This design was run with modified .lib files in place of the original ASAP7 PDK's. Gate delays, capacitances and power were changed (see the excerpt below), so these are not the results of the original ASAP7. The PDK's .lef, .gds and wire RC files are unchanged.

### config.mk
export PLATFORM = asap7
export DESIGN_NAME = connector_tx_top
export DESIGN_NICKNAME = d
export VERILOG_FILES = /design/src/rtl/connector_pkg.sv /design/src/rtl/connector_tx_fifo.sv /design/src/rtl/connector_tx_top.sv
export SDC_FILE = /design/constraint.sdc
export NUM_CORES = 1
export LEC_CHECK = 0
export BC_NLDM_LIB_FILES = /design/modified/asap7sc7p5t_AO_RVT_FF_nldm_211120.lib /design/modified/asap7sc7p5t_INVBUF_RVT_FF_nldm_220122.lib /design/modified/asap7sc7p5t_OA_RVT_FF_nldm_211120.lib /design/modified/asap7sc7p5t_SIMPLE_RVT_FF_nldm_211120.lib /design/modified/asap7sc7p5t_SEQ_RVT_FF_nldm_220123.lib
export BUFFER_PORTS_ARGS = -buffer_cell BUFx2_ASAP7_75t_R
export CAP_MARGIN = 20
export CORE_UTILIZATION = 60
export CORNER = BC
export DETAILED_ROUTE_END_ITERATION = 16
export PLACE_DENSITY = 0.8
export SLEW_MARGIN = 40
export SYNTH_ARGS = -nofsm -noshare
export SYNTH_HDL_FRONTEND = slang
export SYNTH_SLANG_ARGS = --single-unit
### constraint.sdc
# times in ps, capacitances in fF
create_clock -name clk -period 400 [get_ports clk]
set_input_delay 0 -clock clk [delete_from_list [all_inputs] [get_ports clk]]
set_output_delay 0 -clock clk [all_outputs]
set_load 3 [all_outputs]
### src/rtl/connector_pkg.sv
// connector_pkg
// Shared definitions for the three-lane connector transmitter.
//   NUM_PORTS      : number of output lanes
//   DATA_W_DEFAULT : default byte width used by data_t
//   port_id_t      : 2-bit destination lane code carried on in_port
//   data_t         : default-width data byte
//   PORT_INVALID   : lane code that has no lane behind it
package connector_pkg;

  localparam int NUM_PORTS      = 3;
  localparam int DATA_W_DEFAULT = 8;

  typedef logic [1:0]                port_id_t;
  typedef logic [DATA_W_DEFAULT-1:0] data_t;

  localparam port_id_t PORT_INVALID = 2'd3;

endpackage

### src/rtl/connector_tx_fifo.sv
// connector_tx_fifo
// Per-lane byte FIFO. The head entry is visible on o_rd_data at all times.
// Ports:
//   clk, rst    : clock, asynchronous active-high reset (flushes the FIFO)
//   i_push      : write i_data this cycle (ignored when full)
//   i_data      : byte to write
//   i_pop       : drop the head entry this cycle (ignored when empty)
//   o_rd_data   : current head entry
//   o_full      : DEPTH entries held
//   o_empty     : no entries held
//   o_level     : occupancy, 0..DEPTH
module connector_tx_fifo
  import connector_pkg::*;
#(
  parameter  int DEPTH  = 4,
  parameter  int DATA_W = 8,
  localparam int PTR_W  = $clog2(DEPTH) + 1,
  localparam int LVL_W  = $clog2(DEPTH + 1)
) (
  input  logic              clk,
  input  logic              rst,
  input  logic              i_push,
  input  logic [DATA_W-1:0] i_data,
  input  logic              i_pop,
  output logic [DATA_W-1:0] o_rd_data,
  output logic              o_full,
  output logic              o_empty,
  output logic [LVL_W-1:0]  o_level
);

  logic [DATA_W-1:0] r_mem [DEPTH];
  logic [PTR_W-1:0]  r_wr_ptr;
  logic [PTR_W-1:0]  r_rd_ptr;
  logic [PTR_W-1:0]  w_count;
  logic              w_do_push;
  logic              w_do_pop;

  // Pointers carry one extra MSB, so their difference is the occupancy and
  // full/empty are never ambiguous. For a power-of-2 DEPTH, PTR_W == LVL_W.
  assign w_count   = r_wr_ptr - r_rd_ptr;
  assign o_full    = (w_count == PTR_W'(DEPTH));
  assign o_empty   = (w_count == '0);
  assign o_level   = LVL_W'(w_count);
  assign o_rd_data = r_mem[r_rd_ptr[PTR_W-2:0]];

  // Full/empty come from the registered pointers, so a same-cycle pop never
  // frees room for a push into a full FIFO.
  assign w_do_push = i_push && !o_full;
  assign w_do_pop  = i_pop  && !o_empty;

  always_ff @(posedge clk or posedge rst) begin
    if (rst) begin
      r_wr_ptr <= '0;
      r_rd_ptr <= '0;
    end else begin
      if (w_do_push) r_wr_ptr <= r_wr_ptr + PTR_W'(1);
      if (w_do_pop)  r_rd_ptr <= r_rd_ptr + PTR_W'(1);
    end
  end

  // Storage needs no reset: the pointers alone decide what is valid.
  always_ff @(posedge clk) begin
    if (w_do_push) r_mem[r_wr_ptr[PTR_W-2:0]] <= i_data;
  end

endmodule

### src/rtl/connector_tx_top.sv
// connector_tx_top
// Transmit side of the three-port connector. Host bytes are steered into a
// FIFO per lane and replayed as one-cycle valid pulses, paced by GAP and
// held off globally by freeze.
// Ports:
//   clk, rst              : clock, asynchronous active-high reset
//   in_valid/in_ready     : host push handshake
//   in_port, in_data      : destination lane (3 = invalid) and byte
//   freeze                : blocks the start of new lane pulses
//   pN_valid, pN_data     : lane N pulse and registered byte (holds between pulses)
//   level                 : per-lane FIFO occupancy, lane 0 in the LSBs
//   busy                  : any FIFO non-empty or any lane pulsing
//   err_port              : sticky, a byte for lane 3 was accepted
module connector_tx_top
  import connector_pkg::*;
#(
  parameter  int DATA_W = 8,
  parameter  int DEPTH  = 4,
  parameter  int GAP    = 1,
  localparam int LVL_W  = $clog2(DEPTH + 1),
  localparam int GAP_W  = (GAP > 0) ? $clog2(GAP + 1) : 1
) (
  input  logic                       clk,
  input  logic                       rst,
  input  logic                       in_valid,
  output logic                       in_ready,
  input  logic [1:0]                 in_port,
  input  logic [DATA_W-1:0]          in_data,
  input  logic                       freeze,
  output logic                       p0_valid,
  output logic                       p1_valid,
  output logic                       p2_valid,
  output logic [DATA_W-1:0]          p0_data,
  output logic [DATA_W-1:0]          p1_data,
  output logic [DATA_W-1:0]          p2_data,
  output logic [3*LVL_W-1:0]         level,
  output logic                       busy,
  output logic                       err_port
);

  logic [NUM_PORTS-1:0] w_push;
  logic [NUM_PORTS-1:0] w_emit;
  logic [NUM_PORTS-1:0] w_full;
  logic [NUM_PORTS-1:0] w_empty;
  logic [DATA_W-1:0]    w_head  [NUM_PORTS];
  logic [LVL_W-1:0]     w_level [NUM_PORTS];
  logic [NUM_PORTS-1:0] r_valid;
  logic [DATA_W-1:0]    r_data  [NUM_PORTS];
  logic [GAP_W-1:0]     r_gap   [NUM_PORTS];
  logic                 r_err;

  // Lane 3 has no FIFO, so it always accepts and the byte is dropped.
  always_comb begin
    in_ready = 1'b1;
    for (int p = 0; p < NUM_PORTS; p++) begin
      if (in_port == port_id_t'(p)) in_ready = !w_full[p];
    end
  end

  always_ff @(posedge clk or posedge rst) begin
    if (rst) begin
      r_err <= 1'b0;
    end else if (in_valid && (port_id_t'(in_port) == PORT_INVALID)) begin
      r_err <= 1'b1;
    end
  end

  for (genvar g = 0; g < NUM_PORTS; g++) begin : g_lane

    assign w_push[g] = in_valid && (in_port == port_id_t'(g)) && !w_full[g];
    assign w_emit[g] = !w_empty[g] && !freeze && (r_gap[g] == '0);

    connector_tx_fifo #(
      .DEPTH  (DEPTH),
      .DATA_W (DATA_W)
    ) u_fifo (
      .clk       (clk),
      .rst       (rst),
      .i_push    (w_push[g]),
      .i_data    (in_data),
      .i_pop     (w_emit[g]),
      .o_rd_data (w_head[g]),
      .o_full    (w_full[g]),
      .o_empty   (w_empty[g]),
      .o_level   (w_level[g])
    );

    // The gap counter keeps running under freeze, so a lane released from
    // freeze has usually already cooled down.
    always_ff @(posedge clk or posedge rst) begin
      if (rst) begin
        r_valid[g] <= 1'b0;
        r_data[g]  <= '0;
        r_gap[g]   <= '0;
      end else begin
        r_valid[g] <= w_emit[g];
        if (w_emit[g]) begin
          r_data[g] <= w_head[g];
          r_gap[g]  <= GAP_W'(GAP);
        end else if (r_gap[g] != '0) begin
          r_gap[g]  <= r_gap[g] - GAP_W'(1);
        end
      end
    end

    assign level[g*LVL_W +: LVL_W] = w_level[g];
  end

  assign p0_valid = r_valid[0];
  assign p1_valid = r_valid[1];
  assign p2_valid = r_valid[2];
  assign p0_data  = r_data[0];
  assign p1_data  = r_data[1];
  assign p2_data  = r_data[2];
  assign busy     = (~w_empty != '0) || (r_valid != '0);
  assign err_port = r_err;

endmodule

### asap7_excerpts/config.mk
# Excerpt of asap7/config.mk
# The design's config.mk overrides what is set with ?=.
export DONT_USE_CELLS          = *x1p*_ASAP7* *xp*_ASAP7*
export DONT_USE_CELLS          += SDF* ICG*
export MIN_ROUTING_LAYER       ?= M2
export MIN_CLK_ROUTING_LAYER   ?= M4
export MAX_ROUTING_LAYER       ?= M7
### asap7_excerpts/tech.lef
# Excerpt of asap7/lef/asap7_tech_1x_201209.lef
LAYER M2
  TYPE ROUTING ;
  DIRECTION HORIZONTAL ;
  WIDTH 0.018 ;
  PITCH 0.045 0.036 ;
END M2
LAYER M3
  TYPE ROUTING ;
  DIRECTION VERTICAL ;
  PITCH 0.036 ;
  WIDTH 0.018 ;
END M3
LAYER M4
  TYPE ROUTING ;
  DIRECTION HORIZONTAL ;
  PITCH 0.048 ;
  WIDTH 0.024 ;
END M4
LAYER M5
  TYPE ROUTING ;
  DIRECTION VERTICAL ;
  PITCH 0.048 ;
  WIDTH 0.024 ;
END M5
LAYER M6
  TYPE ROUTING ;
  DIRECTION HORIZONTAL ;
  PITCH 0.064 ;
  WIDTH 0.032 ;
END M6
LAYER M7
  TYPE ROUTING ;
  DIRECTION VERTICAL ;
  PITCH 0.064 ;
  WIDTH 0.032 ;
  TYPE ROUTING ;
  DIRECTION VERTICAL ;
END M7
# Excerpt of asap7/lef/asap7sc7p5t_28_R_1x_220121a.lef
SITE asap7sc7p5t
  CLASS CORE ;
  SIZE 0.054 BY 0.270 ;
END asap7sc7p5t
### asap7_excerpts/setRC.tcl
# Excerpt of asap7/setRC.tcl
# Resistance in kohm and capacitance in fF, per um of wire. Final timing uses extracted values instead.
set_layer_rc -layer M2 -resistance 4.62311E-02 -capacitance 1.84542E-01
set_layer_rc -layer M3 -resistance 3.63251E-02 -capacitance 1.53955E-01
set_layer_rc -layer M4 -resistance 2.03083E-02 -capacitance 1.89434E-01
set_layer_rc -layer M5 -resistance 1.93005E-02 -capacitance 1.71593E-01
set_layer_rc -layer M6 -resistance 1.18619E-02 -capacitance 1.76146E-01
set_layer_rc -layer M7 -resistance 1.25311E-02 -capacitance 1.47030E-01
set_wire_rc -signal -resistance 3.23151E-02 -capacitance 1.73323E-01
set_wire_rc -clock -resistance 5.13971E-02 -capacitance 1.44549E-01
### asap7_excerpts/modified/cells.lib
/* modified .lib: these are not the original PDK's values */
/* An excerpt, not the whole library; the values are the modified ones that the flow read. It holds,
   for a selection of cell families, the type with the most total area after synthesis of the first
   run. It also covers part of the worst setup path after layout of the first run. Some of that
   path's arcs have their delay table, with only the index points near the path's slews and loads.
   Of an arc's conditions, only those that set its delay on the path are kept. The other tables are
   samples, cut to their first index points. Units and nominal conditions, the same in each file,
   are given once. Everything else is left out. */
/* /design/modified/asap7sc7p5t_AO_RVT_FF_nldm_211120.lib (modified) */
library (asap7sc7p5t_AO_RVT_FF_nldm_211120) {
  delay_model : table_lookup;
  capacitive_load_unit (1,ff);
  leakage_power_unit : "1pW";
  time_unit : "1ps";
  voltage_unit : "1V";
  input_threshold_pct_fall : 50;
  input_threshold_pct_rise : 50;
  nom_voltage : 0.77;
  output_threshold_pct_fall : 50;
  output_threshold_pct_rise : 50;
  slew_lower_threshold_pct_fall : 10;
  slew_lower_threshold_pct_rise : 10;
  slew_upper_threshold_pct_fall : 90;
  slew_upper_threshold_pct_rise : 90;
  lu_table_template (delay_template_7x7_x1) {
    variable_1 : input_net_transition;
    variable_2 : total_output_net_capacitance;
  }
  power_lut_template (power_template_7x7_x1) {
    variable_1 : input_transition_time;
    variable_2 : total_output_net_capacitance;
  }
  cell (AO33x2_ASAP7_75t_R) {
    area : 0.1458;
    leakage_power () {
      value : 270.503;
    }
    pin (Y) {
      direction : output;
      function : "(A1 * A2 * A3) + (B1 * B2 * B3)";
      max_capacitance : 92.16;
      timing () {
        related_pin : "A1";
        timing_sense : positive_unate;
        timing_type : combinational;
        cell_rise (delay_template_7x7_x1) {
          index_1 ("5, 10, 20");
          index_2 ("1.44, 2.88, 5.76");
          values ( \
            "24.9904, 28.6117, 34.4742", \
            "26.4499, 30.0744, 35.9279", \
            "29.7114, 33.3237, 39.1694" \
          );
        }
      }
      internal_power () {
        related_pin : "B3";
        when : "(!A1 * !A2 * !A3 * B1 * B2)";
        rise_power (power_template_7x7_x1) {
          index_1 ("5, 10, 20");
          index_2 ("1.44, 2.88, 5.76");
          values ( \
            "0.200194, 0.204993, 0.213285", \
            "0.196935, 0.201469, 0.209765", \
            "0.193427, 0.19485, 0.201526" \
          );
        }
      }
    }
    pin (A1) {
      direction : input;
      capacitance : 0.644105;
    }
    pin (A2) {
      direction : input;
      capacitance : 0.568135;
    }
    pin (A3) {
      direction : input;
      capacitance : 0.607567;
    }
    pin (B1) {
      direction : input;
      capacitance : 0.683646;
    }
    pin (B2) {
      direction : input;
      capacitance : 0.614889;
    }
    pin (B3) {
      direction : input;
      capacitance : 0.640119;
    }
  }
}
/* /design/modified/asap7sc7p5t_INVBUF_RVT_FF_nldm_220122.lib (modified) */
library (asap7sc7p5t_INVBUF_RVT_FF_nldm_211120) {
  lu_table_template (delay_template_7x7_x1) {
    variable_1 : input_net_transition;
    variable_2 : total_output_net_capacitance;
  }
  power_lut_template (power_template_7x7_x1) {
    variable_1 : input_transition_time;
    variable_2 : total_output_net_capacitance;
  }
  cell (BUFx2_ASAP7_75t_R) {
    area : 0.0729;
    leakage_power () {
      value : 114.812;
    }
    pin (Y) {
      direction : output;
      function : "A";
      max_capacitance : 92.16;
      timing () {
        related_pin : "A";
        timing_sense : positive_unate;
        timing_type : combinational;
        cell_fall (delay_template_7x7_x1) {
          index_1 ("10, 20");
          index_2 ("2.88, 5.76");
          values ( \
            "18.2798, 22.2932", \
            "21.6022, 25.6184" \
          );
        }
      }
    }
    pin (A) {
      direction : input;
      capacitance : 0.761695;
    }
  }
  cell (INVx1_ASAP7_75t_R) {
    area : 0.04374;
    leakage_power () {
      value : 59.6876;
    }
    pin (Y) {
      direction : output;
      function : "!A";
      max_capacitance : 46.08;
      timing () {
        related_pin : "A";
        timing_sense : negative_unate;
        timing_type : combinational;
        cell_rise (delay_template_7x7_x1) {
          index_1 ("20, 40");
          index_2 ("2.88, 5.76, 11.52");
          values ( \
            "16.878, 24.8618, 40.6473", \
            "22.5127, 32.139, 48.1747" \
          );
        }
      }
      internal_power () {
        related_pin : "A";
        rise_power (power_template_7x7_x1) {
          index_1 ("5, 10, 20");
          index_2 ("0.72, 1.44");
          values ( \
            "0.152992, 0.157567", \
            "0.147305, 0.150059", \
            "0.149291, 0.150367" \
          );
        }
      }
    }
    pin (A) {
      direction : input;
      capacitance : 0.861482;
    }
  }
}
/* /design/modified/asap7sc7p5t_OA_RVT_FF_nldm_211120.lib (modified) */
library (asap7sc7p5t_OA_RVT_FF_nldm_211120) {
  lu_table_template (delay_template_7x7_x1) {
    variable_1 : input_net_transition;
    variable_2 : total_output_net_capacitance;
  }
  cell (OAI22x1_ASAP7_75t_R) {
    area : 0.1458;
    leakage_power () {
      value : 296.593;
    }
    pin (Y) {
      direction : output;
      function : "(!A1 * !A2) + (!B1 * !B2)";
      max_capacitance : 46.08;
      timing () {
        related_pin : "A1";
        timing_sense : negative_unate;
        timing_type : combinational;
        cell_rise (delay_template_7x7_x1) {
          index_1 ("5, 10, 20");
          index_2 ("0.72, 1.44, 2.88");
          values ( \
            "8.97177, 11.3691, 15.9918", \
            "10.2967, 12.687, 17.3664", \
            "12.236, 15.0615, 20.1155" \
          );
        }
      }
    }
    pin (A1) {
      direction : input;
      capacitance : 1.70065;
    }
    pin (A2) {
      direction : input;
      capacitance : 1.89597;
    }
    pin (B1) {
      direction : input;
      capacitance : 1.56823;
    }
    pin (B2) {
      direction : input;
      capacitance : 1.77395;
    }
  }
}
/* /design/modified/asap7sc7p5t_SIMPLE_RVT_FF_nldm_211120.lib (modified) */
library (asap7sc7p5t_SIMPLE_RVT_FF_nldm_250407) {
  lu_table_template (delay_template_7x7) {
    variable_1 : input_net_transition;
    variable_2 : total_output_net_capacitance;
  }
  cell (AND2x2_ASAP7_75t_R) {
    area : 0.08748;
    cell_leakage_power : 127.031;
    leakage_power () {
      value : 127.031;
    }
    pin (Y) {
      direction : output;
      function : "(A * B)";
      max_capacitance : 92.16;
      timing () {
        related_pin : "A";
        timing_sense : positive_unate;
        timing_type : combinational;
        cell_rise (delay_template_7x7) {
          index_1 ("5, 10, 20");
          index_2 ("1.44, 2.88");
          values ( \
            "15.0996, 17.6851", \
            "16.1074, 18.6905", \
            "17.9061, 20.5029" \
          );
        }
      }
    }
    pin (A) {
      direction : input;
      capacitance : 0.588148;
    }
    pin (B) {
      direction : input;
      capacitance : 0.600091;
    }
  }
  cell (FAx1_ASAP7_75t_R) {
    area : 0.20412;
    cell_leakage_power : 273.408;
    leakage_power () {
      value : 273.408;
    }
    pin (CON) {
      direction : output;
      function : "(!A * !B) + (!A * !CI) + (!B * !CI)";
      max_capacitance : 46.08;
      timing () {
        related_pin : "CI";
        timing_sense : negative_unate;
        timing_type : combinational;
        when : "(!A * B)";
        cell_rise (delay_template_7x7) {
          index_1 ("20, 40");
          index_2 ("0.72, 1.44, 2.88");
          values ( \
            "17.8021, 21.653, 29.2101", \
            "22.8072, 27.4899, 35.4965" \
          );
        }
      }
    }
    pin (SN) {
      direction : output;
      function : "(A * B * !CI) + (A * !B * CI) + (!A * B * CI) + (!A * !B * !CI)";
      max_capacitance : 46.08;
    }
    pin (A) {
      direction : input;
      capacitance : 1.98198;
    }
    pin (B) {
      direction : input;
      capacitance : 2.17472;
    }
    pin (CI) {
      direction : input;
      capacitance : 1.60175;
    }
  }
  cell (NAND2x1_ASAP7_75t_R) {
    area : 0.08748;
    cell_leakage_power : 168.683;
    leakage_power () {
      value : 168.683;
    }
    pin (Y) {
      direction : output;
      function : "(!A) + (!B)";
      max_capacitance : 46.08;
      timing () {
        related_pin : "B";
        timing_sense : negative_unate;
        timing_type : combinational;
        cell_fall (delay_template_7x7) {
          index_1 ("40, 80");
          index_2 ("1.44, 2.88");
          values ( \
            "12.8918, 18.26", \
            "15.4447, 22.6448" \
          );
        }
      }
    }
    pin (A) {
      direction : input;
      capacitance : 1.31636;
    }
    pin (B) {
      direction : input;
      capacitance : 1.31827;
    }
  }
  cell (NOR2x1_ASAP7_75t_R) {
    area : 0.08748;
    cell_leakage_power : 93.122;
    leakage_power () {
      value : 93.122;
    }
    pin (Y) {
      direction : output;
      function : "(!A * !B)";
      max_capacitance : 46.08;
      timing () {
        related_pin : "A";
        timing_sense : negative_unate;
        timing_type : combinational;
        cell_rise (delay_template_7x7) {
          index_1 ("5, 10, 20");
          index_2 ("0.72, 1.44, 2.88");
          values ( \
            "6.17799, 7.89804, 11.2622", \
            "7.28769, 9.06264, 12.4437", \
            "8.71734, 10.8336, 14.5904" \
          );
        }
      }
    }
    pin (A) {
      direction : input;
      capacitance : 1.15481;
    }
    pin (B) {
      direction : input;
      capacitance : 1.17044;
    }
  }
  cell (OR4x1_ASAP7_75t_R) {
    area : 0.10206;
    cell_leakage_power : 106.533;
    leakage_power () {
      value : 106.533;
    }
    pin (Y) {
      direction : output;
      function : "(A) + (B) + (C) + (D)";
      max_capacitance : 46.08;
      timing () {
        related_pin : "C";
        timing_sense : positive_unate;
        timing_type : combinational;
        cell_fall (delay_template_7x7) {
          index_1 ("10, 20, 40, 80");
          index_2 ("0.72, 1.44, 2.88, 5.76");
          values ( \
            "24.3501, 27.0471, 31.4742, 38.9211", \
            "26.0111, 28.7047, 33.1321, 40.5816", \
            "28.8078, 31.6032, 36.086, 43.6148", \
            "33.1745, 36.0425, 40.6706, 48.3545" \
          );
        }
      }
    }
    pin (A) {
      direction : input;
      capacitance : 0.945979;
    }
    pin (B) {
      direction : input;
      capacitance : 0.883649;
    }
    pin (C) {
      direction : input;
      capacitance : 0.881761;
    }
    pin (D) {
      direction : input;
      capacitance : 0.907838;
    }
  }
  cell (TIEHIx1_ASAP7_75t_R) {
    area : 0.04374;
    cell_leakage_power : 1.02917;
    leakage_power () {
      value : 1.02917;
    }
    pin (H) {
      direction : output;
      function : "1";
    }
  }
  cell (XNOR2x2_ASAP7_75t_R) {
    area : 0.16038;
    cell_leakage_power : 199.131;
    leakage_power () {
      value : 199.131;
    }
    pin (Y) {
      direction : output;
      function : "(A * B) + (!A * !B)";
      max_capacitance : 92.16;
    }
    pin (A) {
      direction : input;
      capacitance : 1.16882;
    }
    pin (B) {
      direction : input;
      capacitance : 1.09549;
    }
  }
  cell (XOR2x2_ASAP7_75t_R) {
    area : 0.16038;
    pin (Y) {
      direction : output;
      function : "(A * !B) + (!A * B)";
      max_capacitance : 92.16;
      timing () {
        related_pin : "B";
        timing_sense : non_unate;
        timing_type : combinational;
        cell_rise (delay_template_7x7) {
          index_1 ("40, 80, 160");
          index_2 ("2.88, 5.76, 11.52");
          values ( \
            "41.4096, 46.6343, 56.0391", \
            "48.9672, 54.2019, 63.6104", \
            "60.1415, 65.3873, 74.8185" \
          );
        }
      }
    }
    pin (A) {
      direction : input;
      capacitance : 1.07549;
    }
    pin (B) {
      direction : input;
      capacitance : 1.16828;
    }
  }
}
/* /design/modified/asap7sc7p5t_SEQ_RVT_FF_nldm_220123.lib (modified) */
library (asap7sc7p5t_SEQ_RVT_FF_nldm_220123) {
  lu_table_template (delay_template_7x7) {
    variable_1 : input_net_transition;
    variable_2 : total_output_net_capacitance;
  }
  power_lut_template (passive_power_template_7x1) {
    variable_1 : input_transition_time;
  }
  cell (DFFASRHQNx1_ASAP7_75t_R) {
    area : 0.37908;
    pin (QN) {
      direction : output;
      function : "IQN";
      max_capacitance : 46.08;
      timing () {
        related_pin : "CLK";
        timing_sense : non_unate;
        timing_type : rising_edge;
        cell_fall (delay_template_7x7) {
          index_1 ("10, 20, 40");
          index_2 ("1.44, 2.88");
          values ( \
            "51.6328, 59.4022", \
            "55.0719, 62.8519", \
            "60.1725, 67.9411" \
          );
        }
      }
    }
    pin (CLK) {
      direction : input;
      capacitance : 0.613845;
    }
    pin (D) {
      direction : input;
      capacitance : 0.760583;
    }
    pin (RESETN) {
      direction : input;
      capacitance : 0.979549;
    }
    pin (SETN) {
      direction : input;
      capacitance : 1.42064;
    }
    ff (IQN,IQNN) {
      clear : "!SETN";
      clocked_on : "CLK";
      next_state : "!D";
      preset : "!RESETN";
    }
  }
  cell (DFFHQNx1_ASAP7_75t_R) {
    area : 0.2916;
    leakage_power () {
      value : 253.173;
    }
    pin (QN) {
      direction : output;
      function : "IQN";
      max_capacitance : 46.08;
    }
    pin (CLK) {
      direction : input;
      capacitance : 0.636852;
      internal_power () {
        when : "(!D * !QN)";
        fall_power (passive_power_template_7x1) {
          index_1 ("5, 10");
          values ( \
            "0.59125, 0.586477" \
          );
        }
      }
    }
    pin (D) {
      direction : input;
      capacitance : 0.758047;
    }
    ff (IQN,IQNN) {
      clocked_on : "CLK";
      next_state : "!D";
    }
  }
}
# results with the modified .lib
; ---- After elaboration in Yosys (flattened, before gate mapping)
; Memory sizes are Yosys's and may differ from the RTL's. A register that Yosys moved wholly into a read port is not among the register bits.
; Index checks and enable logic that the tools add are counted.
[word_totals]
reg_bits = 25
ramBits = 96
output_inout_bits = 39
elab_cells = 86
memories = 3
[memory_table]
columns = name, words, word_bits, rd, rd_clocked_by_memory_dff, wr, line_no
row1 = g_lane[0].u_fifo.r_mem, 4, 8, 1, 1, 1, connector_tx_fifo.sv:31  ; logic [DATA_W-1:0] r_mem [DEPTH];
row2 = g_lane[1].u_fifo.r_mem, 4, 8, 1, 1, 1, connector_tx_fifo.sv:31
row3 = g_lane[2].u_fifo.r_mem, 4, 8, 1, 1, 1, connector_tx_fifo.sv:31
[op_classes]
add_sub_neg = 12
eq_ne = 6
n_mux = 15
bitwise = 4
reduce_logical = 33
[op_table]
columns = cell, n
row1 = $logic_and A1 B1 Y1, 19
row2 = $add A3 B1 Y3 const B, 6
row3 = $mux W1, 15
row4 = $eq A3 B3 Y1 const B, 3
row5 = $logic_not A3 Y1, 3
row6 = $sub A3 B3 Y3, 3
row7 = $logic_not A1 Y1, 7
row8 = $reduce_bool A3 Y1, 2
row9 = $eq A2 B2 Y1 const B, 2
row10 = $not A1 Y1, 3
row11 = $not A3 Y3, 1
row12 = $sub A1 B1 Y1 const B, 3
row13 = $eq A2 B1 Y1 const B, 1
row14 = $logic_not A2 Y1, 1
row15 = $logic_or A1 B1 Y1, 1

; ---- Longest topological paths before layout
; Gate-level depths: netlist of the first run.
[depth]
depth_word = 7
mapped_depth = 10
depth_no_buf = 8

; ---- Cells and area by module
; A second synthesis of the first run with hierarchy kept.
[hier_totals]
hier_cells = 833
hier_area_um2 = 106.871
[by_module_without_submodules]
columns = module, instances, cells_per_inst, area_per_inst_um2, seq_area_each_um2
row1 = connector_tx_fifo (g_lane[0].u_fifo ...), 2, 231, 29.014, 11.606
row2 = connector_tx_fifo (g_lane[1].u_fifo), 1, 231, 28.737, 11.606
row3 = connector_tx_top, 1, 140, 20.106, 10.614

; ---- Least setup slack after synthesis of the first run
; Ideal clock, no wire load.
[synth_timing]
kind = register -> register
start = register g_lane[1].u_fifo.r_rd_ptr[1]
end = register g_lane[1].u_fifo.r_wr_ptr[0]
t_arrival_ps = 322.2
required_ps = 381.7
slack_ps = 59.6
path_stages_with_launch = 11
path_buffers = 3
synth_period_minus_slack_ps = 340.4
path_cell_list = DFFASRHQNx1 > BUFx2 > BUFx2 > INVx1 > FAx1 > XNOR2x1 > XNOR2x2 > INVx3 > AO21x1 > BUFx3 > XNOR2x2
[synth_via]
elab_chain_cells = 5
[synth_lines]
columns = item, line_no
row1 = start: declaration, connector_tx_fifo.sv:33  ; logic [PTR_W-1:0] r_rd_ptr;
row2 = start signal: assignment, connector_tx_fifo.sv:57  ; if (w_do_pop) r_rd_ptr <= r_rd_ptr + PTR_W'(1);
row3 = $sub A3 B3 Y3 (*), connector_tx_fifo.sv:40  ; assign w_count = r_wr_ptr - r_rd_ptr;
row4 = net level[5], connector_tx_top.sv:36  ; output logic [3*LVL_W-1:0] level,
row5 = $eq A3 B3 Y1 (*), connector_tx_fifo.sv:41  ; assign o_full = (w_count == PTR_W'(DEPTH));
row6 = $logic_not A1 Y1 (*), "connector_tx_fifo.sv:48, connector_tx_top.sv:70"
row7 = $logic_and A1 B1 Y1, connector_tx_top.sv:70  ; assign w_push[g] = in_valid && (in_port == port_id_t'(g)) && !w_full[g];
row8 = $logic_and A1 B1 Y1 (*), connector_tx_fifo.sv:48  ; assign w_do_push = i_push && !o_full;
row9 = end signal: assignment, connector_tx_fifo.sv:56  ; if (w_do_push) r_wr_ptr <= r_wr_ptr + PTR_W'(1);
row10 = end: declaration, connector_tx_fifo.sv:32  ; logic [PTR_W-1:0] r_wr_ptr;
; The timed path passes the listed nets; every way through them passes the cells marked *.
; A chain may end at the register's enable or synchronous reset.

; ---- Worst setup path in the final report of the first run
[layout_timing]
start = register g_lane[0].u_fifo.r_rd_ptr[0]
end = output busy
[layout_via]
elab_chain_cells = 5
[layout_lines]
columns = item, line_no
row1 = start: declaration, connector_tx_fifo.sv:33
row2 = start signal: assignment, connector_tx_fifo.sv:57
row3 = $sub A3 B3 Y3, connector_tx_fifo.sv:40
row4 = $logic_not A3 Y1, connector_tx_fifo.sv:42  ; assign o_empty = (w_count == '0);
row5 = $not A3 Y3, connector_tx_top.sv:115  ; assign busy = (~w_empty != '0) || (r_valid != '0);
row6 = $reduce_bool A3 Y1, connector_tx_top.sv:115
row7 = $logic_or A1 B1 Y1, connector_tx_top.sv:115
row8 = end: declaration, connector_tx_top.sv:37  ; output logic busy,
; Every way passes these cells.

; ---- The excerpt's cells in the synthesized netlist of the first run
[synth_cell_usage]
columns = lib_cell, n, area_um2
row1 = DFFHQNx1, 96, 27.994
row2 = DFFASRHQNx1, 46, 17.438
row3 = AO33x2, 71, 10.352
row4 = INVx1, 148, 6.474
row5 = NAND2x1, 62, 5.424
row6 = OR4x1, 39, 3.980
row7 = OAI22x1, 24, 3.499
row8 = XNOR2x2, 16, 2.566
row9 = NOR2x1, 27, 2.362
row10 = BUFx2, 31, 2.260
row11 = AND2x2, 14, 1.225
row12 = XOR2x2, 6, 0.962
row13 = FAx1, 3, 0.612
row14 = TIEHIx1, 1, 0.044
row15 = other types (21), 201, 20.951
row16 = total, 785, 106.142

; ---- Cell delays on the worst setup path of the routed design of the first run
; Loads are pin plus wire capacitance. Wire resistance can move a delay away from a plain table lookup.
[layout_launch]
kind = register -> output
launch_clock_arrival_ps = 74.3
[layout_arcs]
columns = lib_cell, arc, edge_in_out, wire_delay_in_ps, in_slew_ps, output_load_fF, arc_delay_ps, out_arrival_ps
row1 = DFFASRHQNx1, CLK -> QN, rise -> fall, 0.0, 15.0, 1.88, 55.7, 130.0
row2 = INVx1, A -> Y, fall -> rise, 0.1, 27.0, 9.68, 37.3, 167.4
row3 = NAND2x1, B -> Y, rise -> fall, 2.0, 67.4, 1.68, 15.7, 185.2
row4 = FAx1, CI -> CON, fall -> rise, 0.1, 22.5, 2.58, 28.4, 213.7
row5 = XOR2x2, B -> Y, rise -> rise, 0.2, 48.1, 4.47, 45.7, 259.6
row6 = XNOR2x2, B -> Y, rise -> rise, 0.2, 22.0, 5.67, 35.8, 295.6
row7 = INVx3, A -> Y, rise -> fall, 1.1, 26.4, 8.76, 15.5, 312.2
row8 = OR4x1, C -> Y, fall -> fall, 0.7, 23.4, 1.79, 30.1, 343.0
row9 = BUFx2, A -> Y, fall -> fall, 0.5, 15.3, 3.26, 20.4, 363.9
[layout_capture]
t_arrival_ps = 364.3
required_ps = 400.0
slack_ps = 35.7

# results with the modified .lib
==> run summary, run 1 <==
Slowest cell delay on critical path -> 56 ps
Die Area -> 234 µm²
Final #Nets -> 936
Status -> finished, final reports clean
# DRC -> 0
Die H -> 15.3 µm
Sequential share of the synthesized area -> 42.8%
Hold WC Path Type -> in2reg
WP data arrival -> 364 ps
M4 Wirelength -> 321 µm
Final ANT Viol Nets -> 0
Clk_skew -> 5.10 ps
DR iter-0 viols -> 362
Clk buf depth -> 2
GRT overflow -> 0
Avg Inst Size Synth -> 0.135 µm²
DP Worst Slack -> 45.0 ps
Synth unique cells -> 35
Reg2reg start -> g_lane[1].u_fifo.r_rd_ptr[0]
Total design power -> 3.76 mW
CORE AREA -> 171 µm²
Startpoint Class -> register
First-pass GRT wire length -> 3550 µm
P&R area growth vs syn -> 14.6%
Synth warn -> 1
# rows -> 48
Post-CTS setup buffer count -> 0
M2 wire length -> 736 µm
Worst vdd ir -> 7790 µV
Post-Synthesis Cells -> 785
Vias in the first global route -> 7212
Fin crit share -> 91.1%
Wire length per cell -> 2.19 µm
Diode count -> 0
Final min period -> 364 ps
Port bufs -> 52
Top post-synthesis cells by count -> 148 x INVx1, 96 x DFFHQNx1, 71 x AO33x2
CTS buffer count -> 17
Setup Total Neg Slack -> 0 ps
Slowest stage cell, crit path -> DFFASRHQNx1
Fin worst setup slack -> 35.7 ps
GPL Wtd Cong -> 0.579
Worst-Skew Late Latency -> 75 ps
Ys flop type -> DFFHQNx1
Clock transition at path regs -> 15 ps
RSZ-0062 raised after global routing -> false
Dpl cells -> 944
Top-count cell post-synth -> INVx1
Share of the synthesized area in the top cell type -> 26.4%
Critical Path Start -> g_lane[0].u_fifo.r_rd_ptr[0]
Htree depth -> 4
Final non-filler cell total -> 1028
GRT Util Overall -> 12.0%
Detailed Routing Iterations Pass 1 -> 4
CP Cell Sequence -> INVx1, NAND2x1, FAx1, XOR2x2, XNOR2x2, INVx3, OR4x1, BUFx2
Mapped cell area -> 106 µm²
Synth area leader -> DFFHQNx1
Share of layout cells above drive strength 1 -> 35.3%
Largest cells by area after synthesis -> DFFHQNx1 26%, DFFASRHQNx1 16%, AO33x2 9.8%
Final Hold Violating Endpoints -> 0
Power density cells -> 30900 nW/µm²
Critical Path RT -> 400 ps
Worst slew margin -> 59.1%
Fmax -> 2750 MHz
Leakage -> 121 nW
Largest net degree at the start of global routing -> 37
# clock sinks -> 142
Max_cap viols -> 0
Capturing element type of the critical path -> primary output
Ports -> 53
Setup violations, final -> 0
Final WL -> 2250 µm
Die width -> 15.3 µm
Final Max Slew Viols -> 0
Starting Density -> 61.9%
Clock root buffer -> BUFx4
Crit path max fanout -> 10
Crit Path Class -> reg2out
M3 Routed Length -> 1160 µm
HP Start -> in_valid
Core Util, Final -> 70.9%
Hpwl dp -> 1580 µm
Post-synthesis register bit count -> 142
Via Count -> 7969
FFs w/ async S/R, synth -> 32.4%
Vias per inst -> 7.75
Slew @ Worst Pin -> 131 ps
CTS tree -> built
## area by class of cell
cell class                 count  area, µm²
clock buffer                  20       4.24
timing repair buffer         119       8.97
tap                           96       2.80
sequential                   142       45.4
inverter                     153       6.84
clock inverter                12       1.57
tie                           46       2.01
fill                         801       49.8
multi-input combinational    440       49.7
## per-layer routing
metal	up-vias	share of wire (%)	track usage [%]
M7	-	0	0
M6	0	0	0
M5	0	1.8	2.21
M4	56	14	4.10
M3	677	51	25.2
M2	4255	33	26.9
M1	2981	-	-
## report_power, final
group	internal [mW]	total (mW)	switching, mW
sequential	0.824	1.03	0.205
clock	0.237	0.532	0.295
combinational	0.919	2.20	1.28
## critical path: cells and delay by family, from the launching register on
family	cells	cell delay, ps
DFF	1	56
adders and majority gates	1	28
and+or+nand+nor	2	46
xor gates and xnor gates	2	82
buffers and inverters	3	73
## cells in the final DEF, fill, tap and decap left out, types with 24 or more instances in the layout
cell type / instances
AO21x1: 58
AO33x2: 71
BUFx2: 103
DFFASRHQNx1: 46
DFFHQNx1: 96
INVx1: 147
NAND2x1: 62
NOR2x1: 27
OA211x2: 26
OA21x2: 30
OAI22x1: 24
OR3x1: 27
OR4x1: 39
TIEHIx1: 46
## state kept, by name (all words and copies together) (netlist names)
name	cells
err_port	1
g_lane.u_fifo.r_mem	96
g_lane.u_fifo.r_rd_ptr	9
g_lane.u_fifo.r_wr_ptr	9
p0_data	8
p1_data	8
p2_data	8
r_gap	3
## logic make-up after synthesis
kind of cell,share of synthesized area (%)
DFF,42.8
buffers and inverters,10.3
adders and majority gates,0.577
xor gates and xnor gates,4.48
AOI/OAI and AO/OA,24.7
and+or+nand+nor,17.1
other,0.0412
## final timing paths
path                                                endpoint  slack [ps]  depth (start not counted)
worst max-delay path                                    busy          36                          8
worst min-delay path            g_lane[1].u_fifo.r_wr_ptr[1]           5                          6
worst max register to register  g_lane[1].u_fifo.r_wr_ptr[0]          36                          8
worst min register to register  g_lane[2].u_fifo.r_mem[2][3]          46                          1
max in group asynchronous                         p1_data[7]         342                          8
min in group asynchronous       g_lane[0].u_fifo.r_rd_ptr[2]           8                          8
## repair_timing
item                      4_1_cts  5_1_grt
hold endpoints to repair      155        0
gates resized for setup         0        0
hold buffers                   51        0
## metrics by stage
step,area (µm²),hold slack [ps]
finish,122,5.42
detailed placement,112,22.5
global route,122,2.95
global placement,112,39.8
CTS,121,4.46
floorplan,108,8.34
Power figures use the tool's default switching activity.
==> run 2, diff against run 1 <==
- RECOVER_POWER: unset -> 50
# results with the modified .lib
==> run 2 against run 1 <==
  * Fmax is 2.3% lower
  * Worst setup slack worse by 8.7 ps
  * Highest routed layer unchanged
  * Clock power about the same
==> run summary, run 2 (same netlist as run 1, synthesis figures left out) <==
Status -> finished, final reports clean
Power density cells -> 30900 nW/µm² (about the same)
Startpoint Class -> register
Total design power -> 3.75 mW (-0.40%)
Worst-Skew Late Latency -> 76 ps (+2 ps)
Most frequent cells in the layout -> 149 x INVx1, 110 x BUFx2, 96 x DFFHQNx1
Die H -> 15.3 µm (unchanged)
M2 wire length -> 735 µm (-0.14%)
CTS tree -> built
Hold WC Path Type -> in2reg
Final Hold Violating Endpoints -> 0 (unchanged)
Crit Path Class -> reg2out
Final #Nets -> 936 (unchanged)
Worst vdd ir -> 7710 µV (-0.99%)
Number of flip-flops in the largest register -> 96 (unchanged)
Final ANT Viol Nets -> 0 (unchanged)
M3 Routed Length -> 1160 µm (unchanged)
Starting Density -> 61.9% (unchanged)
M4 Wirelength -> 328 µm (+2.2%)
Port bufs -> 52 (unchanged)
Clock transition at path regs -> 15 ps (about the same)
Multi-input gate area -> 49.5 µm² (-0.53%)
Final Max Slew Viols -> 0 (unchanged)
Post-CTS setup buffer count -> 0 (unchanged)
Clk_skew -> 5.52 ps (+0.416 ps)
Diode count -> 0 (unchanged)
Fmax -> 2680 MHz (-2.3%)
Most frequent CP cell -> INVx1
CTS buffer count -> 17 (unchanged)
Via Count -> 7905 (-0.80%)
Final instance area -> 121 µm² (-0.34%)
First-pass GRT wire length -> 3550 µm (unchanged)
Detailed Routing Iterations Pass 1 -> 5 (+1)
Slew @ Worst Pin -> 157 ps (+26.5 ps)
Setup Total Neg Slack -> 0 ps (unchanged)
Capturing element type of the critical path -> primary output
GRT Util Overall -> 12.0% (unchanged)
Crit path max fanout -> 10 (unchanged)
Share of layout cells above drive strength 1 -> 34.9% (-0.43 points)
DP Worst Slack -> 45.0 ps (unchanged)
Commonest non-fill, non-tap cell in the layout -> INVx1
Ports -> 53 (unchanged)
P&R area growth vs syn -> 14.2%
Max_cap viols -> 0 (unchanged)
Fin worst setup slack -> 27.1 ps (-8.67 ps)
Min Hold Slack -> 5.05 ps (-0.371 ps)
Hpwl dp -> 1580 µm (unchanged)
Filler instances -> 801 (unchanged)
WP data arrival -> 373 ps (+9 ps)
Fin crit share -> 93.2% (+2.2 points)
DR iter-0 viols -> 339 (-6.4%)
Reg area -> 45.4 µm² (unchanged)
DP Area -> 112 µm² (unchanged)
Die Area -> 234 µm² (unchanged)
CORE AREA -> 171 µm² (unchanged)
Vias in the first global route -> 7212 (unchanged)
RSZ-0062 raised after global routing -> false
CP Cell Sequence -> INVx1, AND2x2, FAx1, XNOR2x1, XNOR2x2, INVx1, OR4x1, BUFx2
Slowest cell delay on critical path -> 55 ps (about the same)
Dpl cells -> 944 (unchanged)
Slowest stage cell, crit path -> DFFASRHQNx1
# clock sinks -> 142 (unchanged)
Clock root buffer -> BUFx4
Leakage -> 120 nW (-0.60%)
Final WL -> 2260 µm (+0.18%)
Largest net degree at the start of global routing -> 37 (unchanged)
Setup violations, final -> 0 (unchanged)
Htree depth -> 4 (unchanged)
Core Util, Final -> 70.7% (-0.24 points)
Wire length per cell -> 2.20 µm (+0.18%)
# rows -> 48 (unchanged)
# DRC -> 0 (unchanged)
GRT overflow -> 0 (unchanged)
# resized after CTS -> 0 (unchanged)
Final min period -> 373 ps (+8.67 ps)
Clk buf depth -> 2 (unchanged)
Worst slew margin -> 50.8% (-8.3 points)
Final non-filler cell total -> 1028 (unchanged)
Die width -> 15.3 µm (unchanged)
Vias per inst -> 7.69 (-0.80%)
Critical Path RT -> 400 ps (about the same)
GPL Wtd Cong -> 0.579 (unchanged)
## run 2: cell count changes in the layout (fill, tap and decap cells not counted)
| cell | delta |
|---|---|
| BUFx2 | +7 |
| INVx1 | +2 |
| INVx3 | -1 |
| INVx2 | -1 |
| NOR3x1 | +2 |
| NOR3x2 | -2 |
| BUFx3 | -7 |
## run 2: worst max-delay path: cells and delay by family, from the launching register on
kind	cells	cell delay [ps]
fa+ha+maj	1	22
simple gates	2	60
xor+xnor	2	71
flops	1	55
buf+inv	3	86
## run 2: area by class of cell
type	instances	share of cell area (%)
Tie cell	46	1.66
Sequential cell	142	37.5
Timing Repair Buffer	119	7.31
Clock inverter	12	1.30
Inverter	153	5.61
Clock buffer	20	3.50
Multi-Input combinational cell	440	40.8
Tap cell	96	2.31
## run 2: where the power goes
group	internal (mW)	switching (mW)	leakage, nW
registers	0.824	0.205	34.6
logic	0.914	1.27	78.3
clock network	0.237	0.296	7.03
## run 2: what timing repair did
| action | CTS | global route |
|---|---|---|
| hold endpoints to repair | 155 | 0 |
| endpoints found under the setup margin | 0 | 0 |
| hold buffers | 51 | 0 |
## run 2: worst paths after layout
| check | cells past startpoint | slack (ps) | end | startpoint |
|---|---|---|---|---|
| min reg2reg | 1 | 46 | g_lane[2].u_fifo.r_mem[2][3] | g_lane[2].u_fifo.r_mem[2][3] |
| max reg2reg | 10 | 29 | g_lane[2].u_fifo.r_mem[2][4] | g_lane[2].u_fifo.r_rd_ptr[0] |
| min in group asynchronous | 8 | 18 | g_lane[0].u_fifo.r_rd_ptr[2] | rst |
| min | 6 | 5 | g_lane[1].u_fifo.r_wr_ptr[1] | in_valid |
| max in group asynchronous | 8 | 339 | p1_data[7] | rst |
| max | 8 | 27 | busy | g_lane[2].u_fifo.r_rd_ptr[0] |
## run 2: per-layer routing
| layer | global-route usage (%) | vias up | part of all wire [%] |
|---|---|---|---|
| M5 | 2.21 | 0 | 1.6 |
| M1 | - | 2983 | - |
| M6 | 0 | 0 | 0 |
| M7 | 0 | - | 0 |
| M3 | 25.2 | 653 | 51 |
| M2 | 26.9 | 4218 | 33 |
| M4 | 4.10 | 51 | 15 |
==> run 3, diff against run 2 <==
- GPL_TIMING_DRIVEN: unset -> 0
# results with the modified .lib
==> run 3 against run 2 <==
  * Hold slack got worse by 2.2 ps
  * Cell area grew 2.5%
  * Worst setup slack worse by 13 ps
  * Sequential share of layout area shrank 0.91 points
  * Sequential cell count unchanged
  * Critical path depth up 1
  * Die area did not move
  * Global-route usage increased by 0.48 points
  * Critical path type unchanged
  * Critical endpoint unchanged
==> run summary, run 3 (same netlist as run 1, synthesis figures left out) <==
Status -> finished, final reports clean
Power density cells -> 30200 nW/µm² (-2.4%)
Port bufs -> 50 (-3.8%)
Fin crit share -> 96.5% (+3.2 points)
Power share of the combinational group -> 59.3% (+1.0 points)
Final ANT Viol Nets -> 0 (unchanged)
Number of flip-flops in the largest register -> 96 (unchanged)
Clk buf depth -> 2 (unchanged)
Final min period -> 386 ps (+12.9 ps)
Slowest cell delay on critical path -> 50 ps (-5 ps)
# rows -> 48 (unchanged)
# DRC -> 0 (unchanged)
# clock sinks -> 142 (unchanged)
Slew @ Worst Pin -> 118 ps (-39.8 ps)
Hold WC Path Type -> in2async
Critical Path RT -> 400 ps (about the same)
Most frequent cells in the layout -> 155 x BUFx2, 147 x INVx1, 96 x DFFHQNx1
Core Util, Final -> 72.4% (+1.8 points)
Vias per inst -> 7.65 (-0.47%)
Starting Density -> 61.9% (unchanged)
GPL Wtd Cong -> 0.597 (+3.1%)
First-pass GRT wire length -> 3710 µm (+4.5%)
Clock power share -> 13.2% (-1.0 points)
Clock transition at path regs -> 14 ps (-2 ps)
Worst vdd ir -> 7490 µV (-2.9%)
Switch Pwr -> 1.76 mW (-0.38%)
Crit Path Class -> reg2out
Setup violations, final -> 0 (unchanged)
Slowest stage cell, crit path -> DFFASRHQNx1
Crit path max fanout -> 10 (unchanged)
GRT overflow -> 0 (unchanged)
Wire length per cell -> 2.19 µm (-0.40%)
Detailed Routing Iterations Pass 1 -> 4 (-1)
Final #Nets -> 985 (+5.2%)
Clk_skew -> 4.70 ps (-0.820 ps)
Diode count -> 0 (unchanged)
Critical Path Start -> g_lane[1].u_fifo.r_rd_ptr[1]
Hpwl dp -> 1670 µm (+5.4%)
Final Hold Violating Endpoints -> 0 (unchanged)
Vias in the first global route -> 7579 (+5.1%)
Worst-Skew Late Latency -> 74 ps (-2 ps)
Die Area -> 234 µm² (unchanged)
Worst slew margin -> 63.3% (+12 points)
CTS buffer count -> 17 (unchanged)
WP data arrival -> 386 ps (+13 ps)
DR iter-0 viols -> 304 (-10%)
Largest net degree at the start of global routing -> 21 (-43%)
Capturing element type of the critical path -> primary output
Leakage -> 123 nW (+2.5%)
GR Util M3 -> 26.4% (+1.2 points)
Die H -> 15.3 µm (unchanged)
Startpoint Class -> register
Htree depth -> 4 (unchanged)
Post-CTS setup buffer count -> 0 (unchanged)
GRT M2 Usage -> 27.4% (+0.51 points)
Layer with the highest usage -> M2
CORE AREA -> 171 µm² (unchanged)
Clock root buffer -> BUFx4
Ports -> 53 (unchanged)
M4 GRT Util -> 3.81% (-0.29 points)
Setup Total Neg Slack -> 0 ps (unchanged)
Via Count -> 8235 (+4.2%)
Most frequent CP cell -> BUFx2
CTS tree -> built
Net Sw Frac -> 47.0% (-0.21 points)
Fmax -> 2590 MHz (-3.4%)
Final Max Slew Viols -> 0 (unchanged)
Reg2reg start -> g_lane[1].u_fifo.r_rd_ptr[1]
Seq pwr share -> 27.5% (about the same)
P&R area growth vs syn -> 17.0%
Commonest non-fill, non-tap cell in the layout -> BUFx2
Die width -> 15.3 µm (unchanged)
Max_cap viols -> 0 (unchanged)
Pint -> 1.98 mW (+0.47%)
GRT Util Overall -> 12.5% (+0.48 points)
CP Cell Sequence -> BUFx2, BUFx2, INVx1, FAx1, XNOR2x1, XNOR2x2, INVx3, OR4x1, BUFx2
Share of layout cells above drive strength 1 -> 38.2% (+3.3 points)
Final WL -> 2350 µm (+4.3%)
RSZ-0062 raised after global routing -> false
run 3: final timing paths:
check                                          endpoint  slack (ps)  cells after the start
hold reg to reg            g_lane[1].u_fifo.r_mem[3][4]          48                      1
hold / removal                               p0_data[0]           3                      8
setup reg to reg           g_lane[1].u_fifo.r_wr_ptr[0]          30                     10
setup / recovery                                   busy          14                      9
max in group asynchronous                    p2_data[5]         262                     10
min in group clk           g_lane[0].u_fifo.r_wr_ptr[1]           6                      6
run 3: per-stage QoR:
step	instance area (µm²)	power, mW	setup slack [ps]	instances	hold WS, ps
after floorplan	108	2.93	59.6	830	8.34
after global placement	115	3.20	44.6	976	24.5
after detailed placement	115	3.24	40.7	978	7.98
after CTS	125	3.76	17.4	1076	3.23
after global routing	124	3.86	6.66	1076	1.38
final	124	3.75	14.1	1076	2.86
run 3: power groups by stage:
stage	Sequential, mW	Combinational [mW]	Clock [mW]
6_report	1.03	2.22	0.496
5_1_grt	1.04	2.30	0.515
4_1_cts	1.03	2.23	0.498
3_5_place_dp	1.04	2.19	0
3_3_place_gp	1.04	2.16	0
2_1_floorplan	1.02	1.91	0
run 3: timing repair:
item / in CTS / in global routing
resized for setup: 0 / 0
hold buffers: 67 / 0
hold endpoints to repair: 152 / 0
run 3: per-layer routing:
layer  wire length, µm  up-vias
M1                   -     3083
M2                 766     4424
M3                1210      656
M4                 306       70
M5                  66        2
M6                   0        0
M7                   0        -
run 3: area by class of cell:
| cell class | instances | area (µm²) |
|---|---|---|
| inverters | 153 | 6.84 |
| clock buffers | 24 | 4.51 |
| plain buffers | 49 | 3.99 |
| tie cells | 46 | 2.01 |
| well taps | 96 | 2.80 |
| clock inverters | 7 | 0.612 |
| flip-flops and latches | 142 | 45.4 |
| fillers | 851 | 47.2 |
| multi-input cells | 440 | 49.4 |
| repair buffers | 119 | 8.68 |
run 3: worst max-delay path, delay by kind of cell (launching register included):
family,cells,cell delay [ps]
adders and majority gates,1,33
and+or+nand+nor,1,29
DFF,1,50
xor gates and xnor gates,2,75
buffers and inverters,5,120
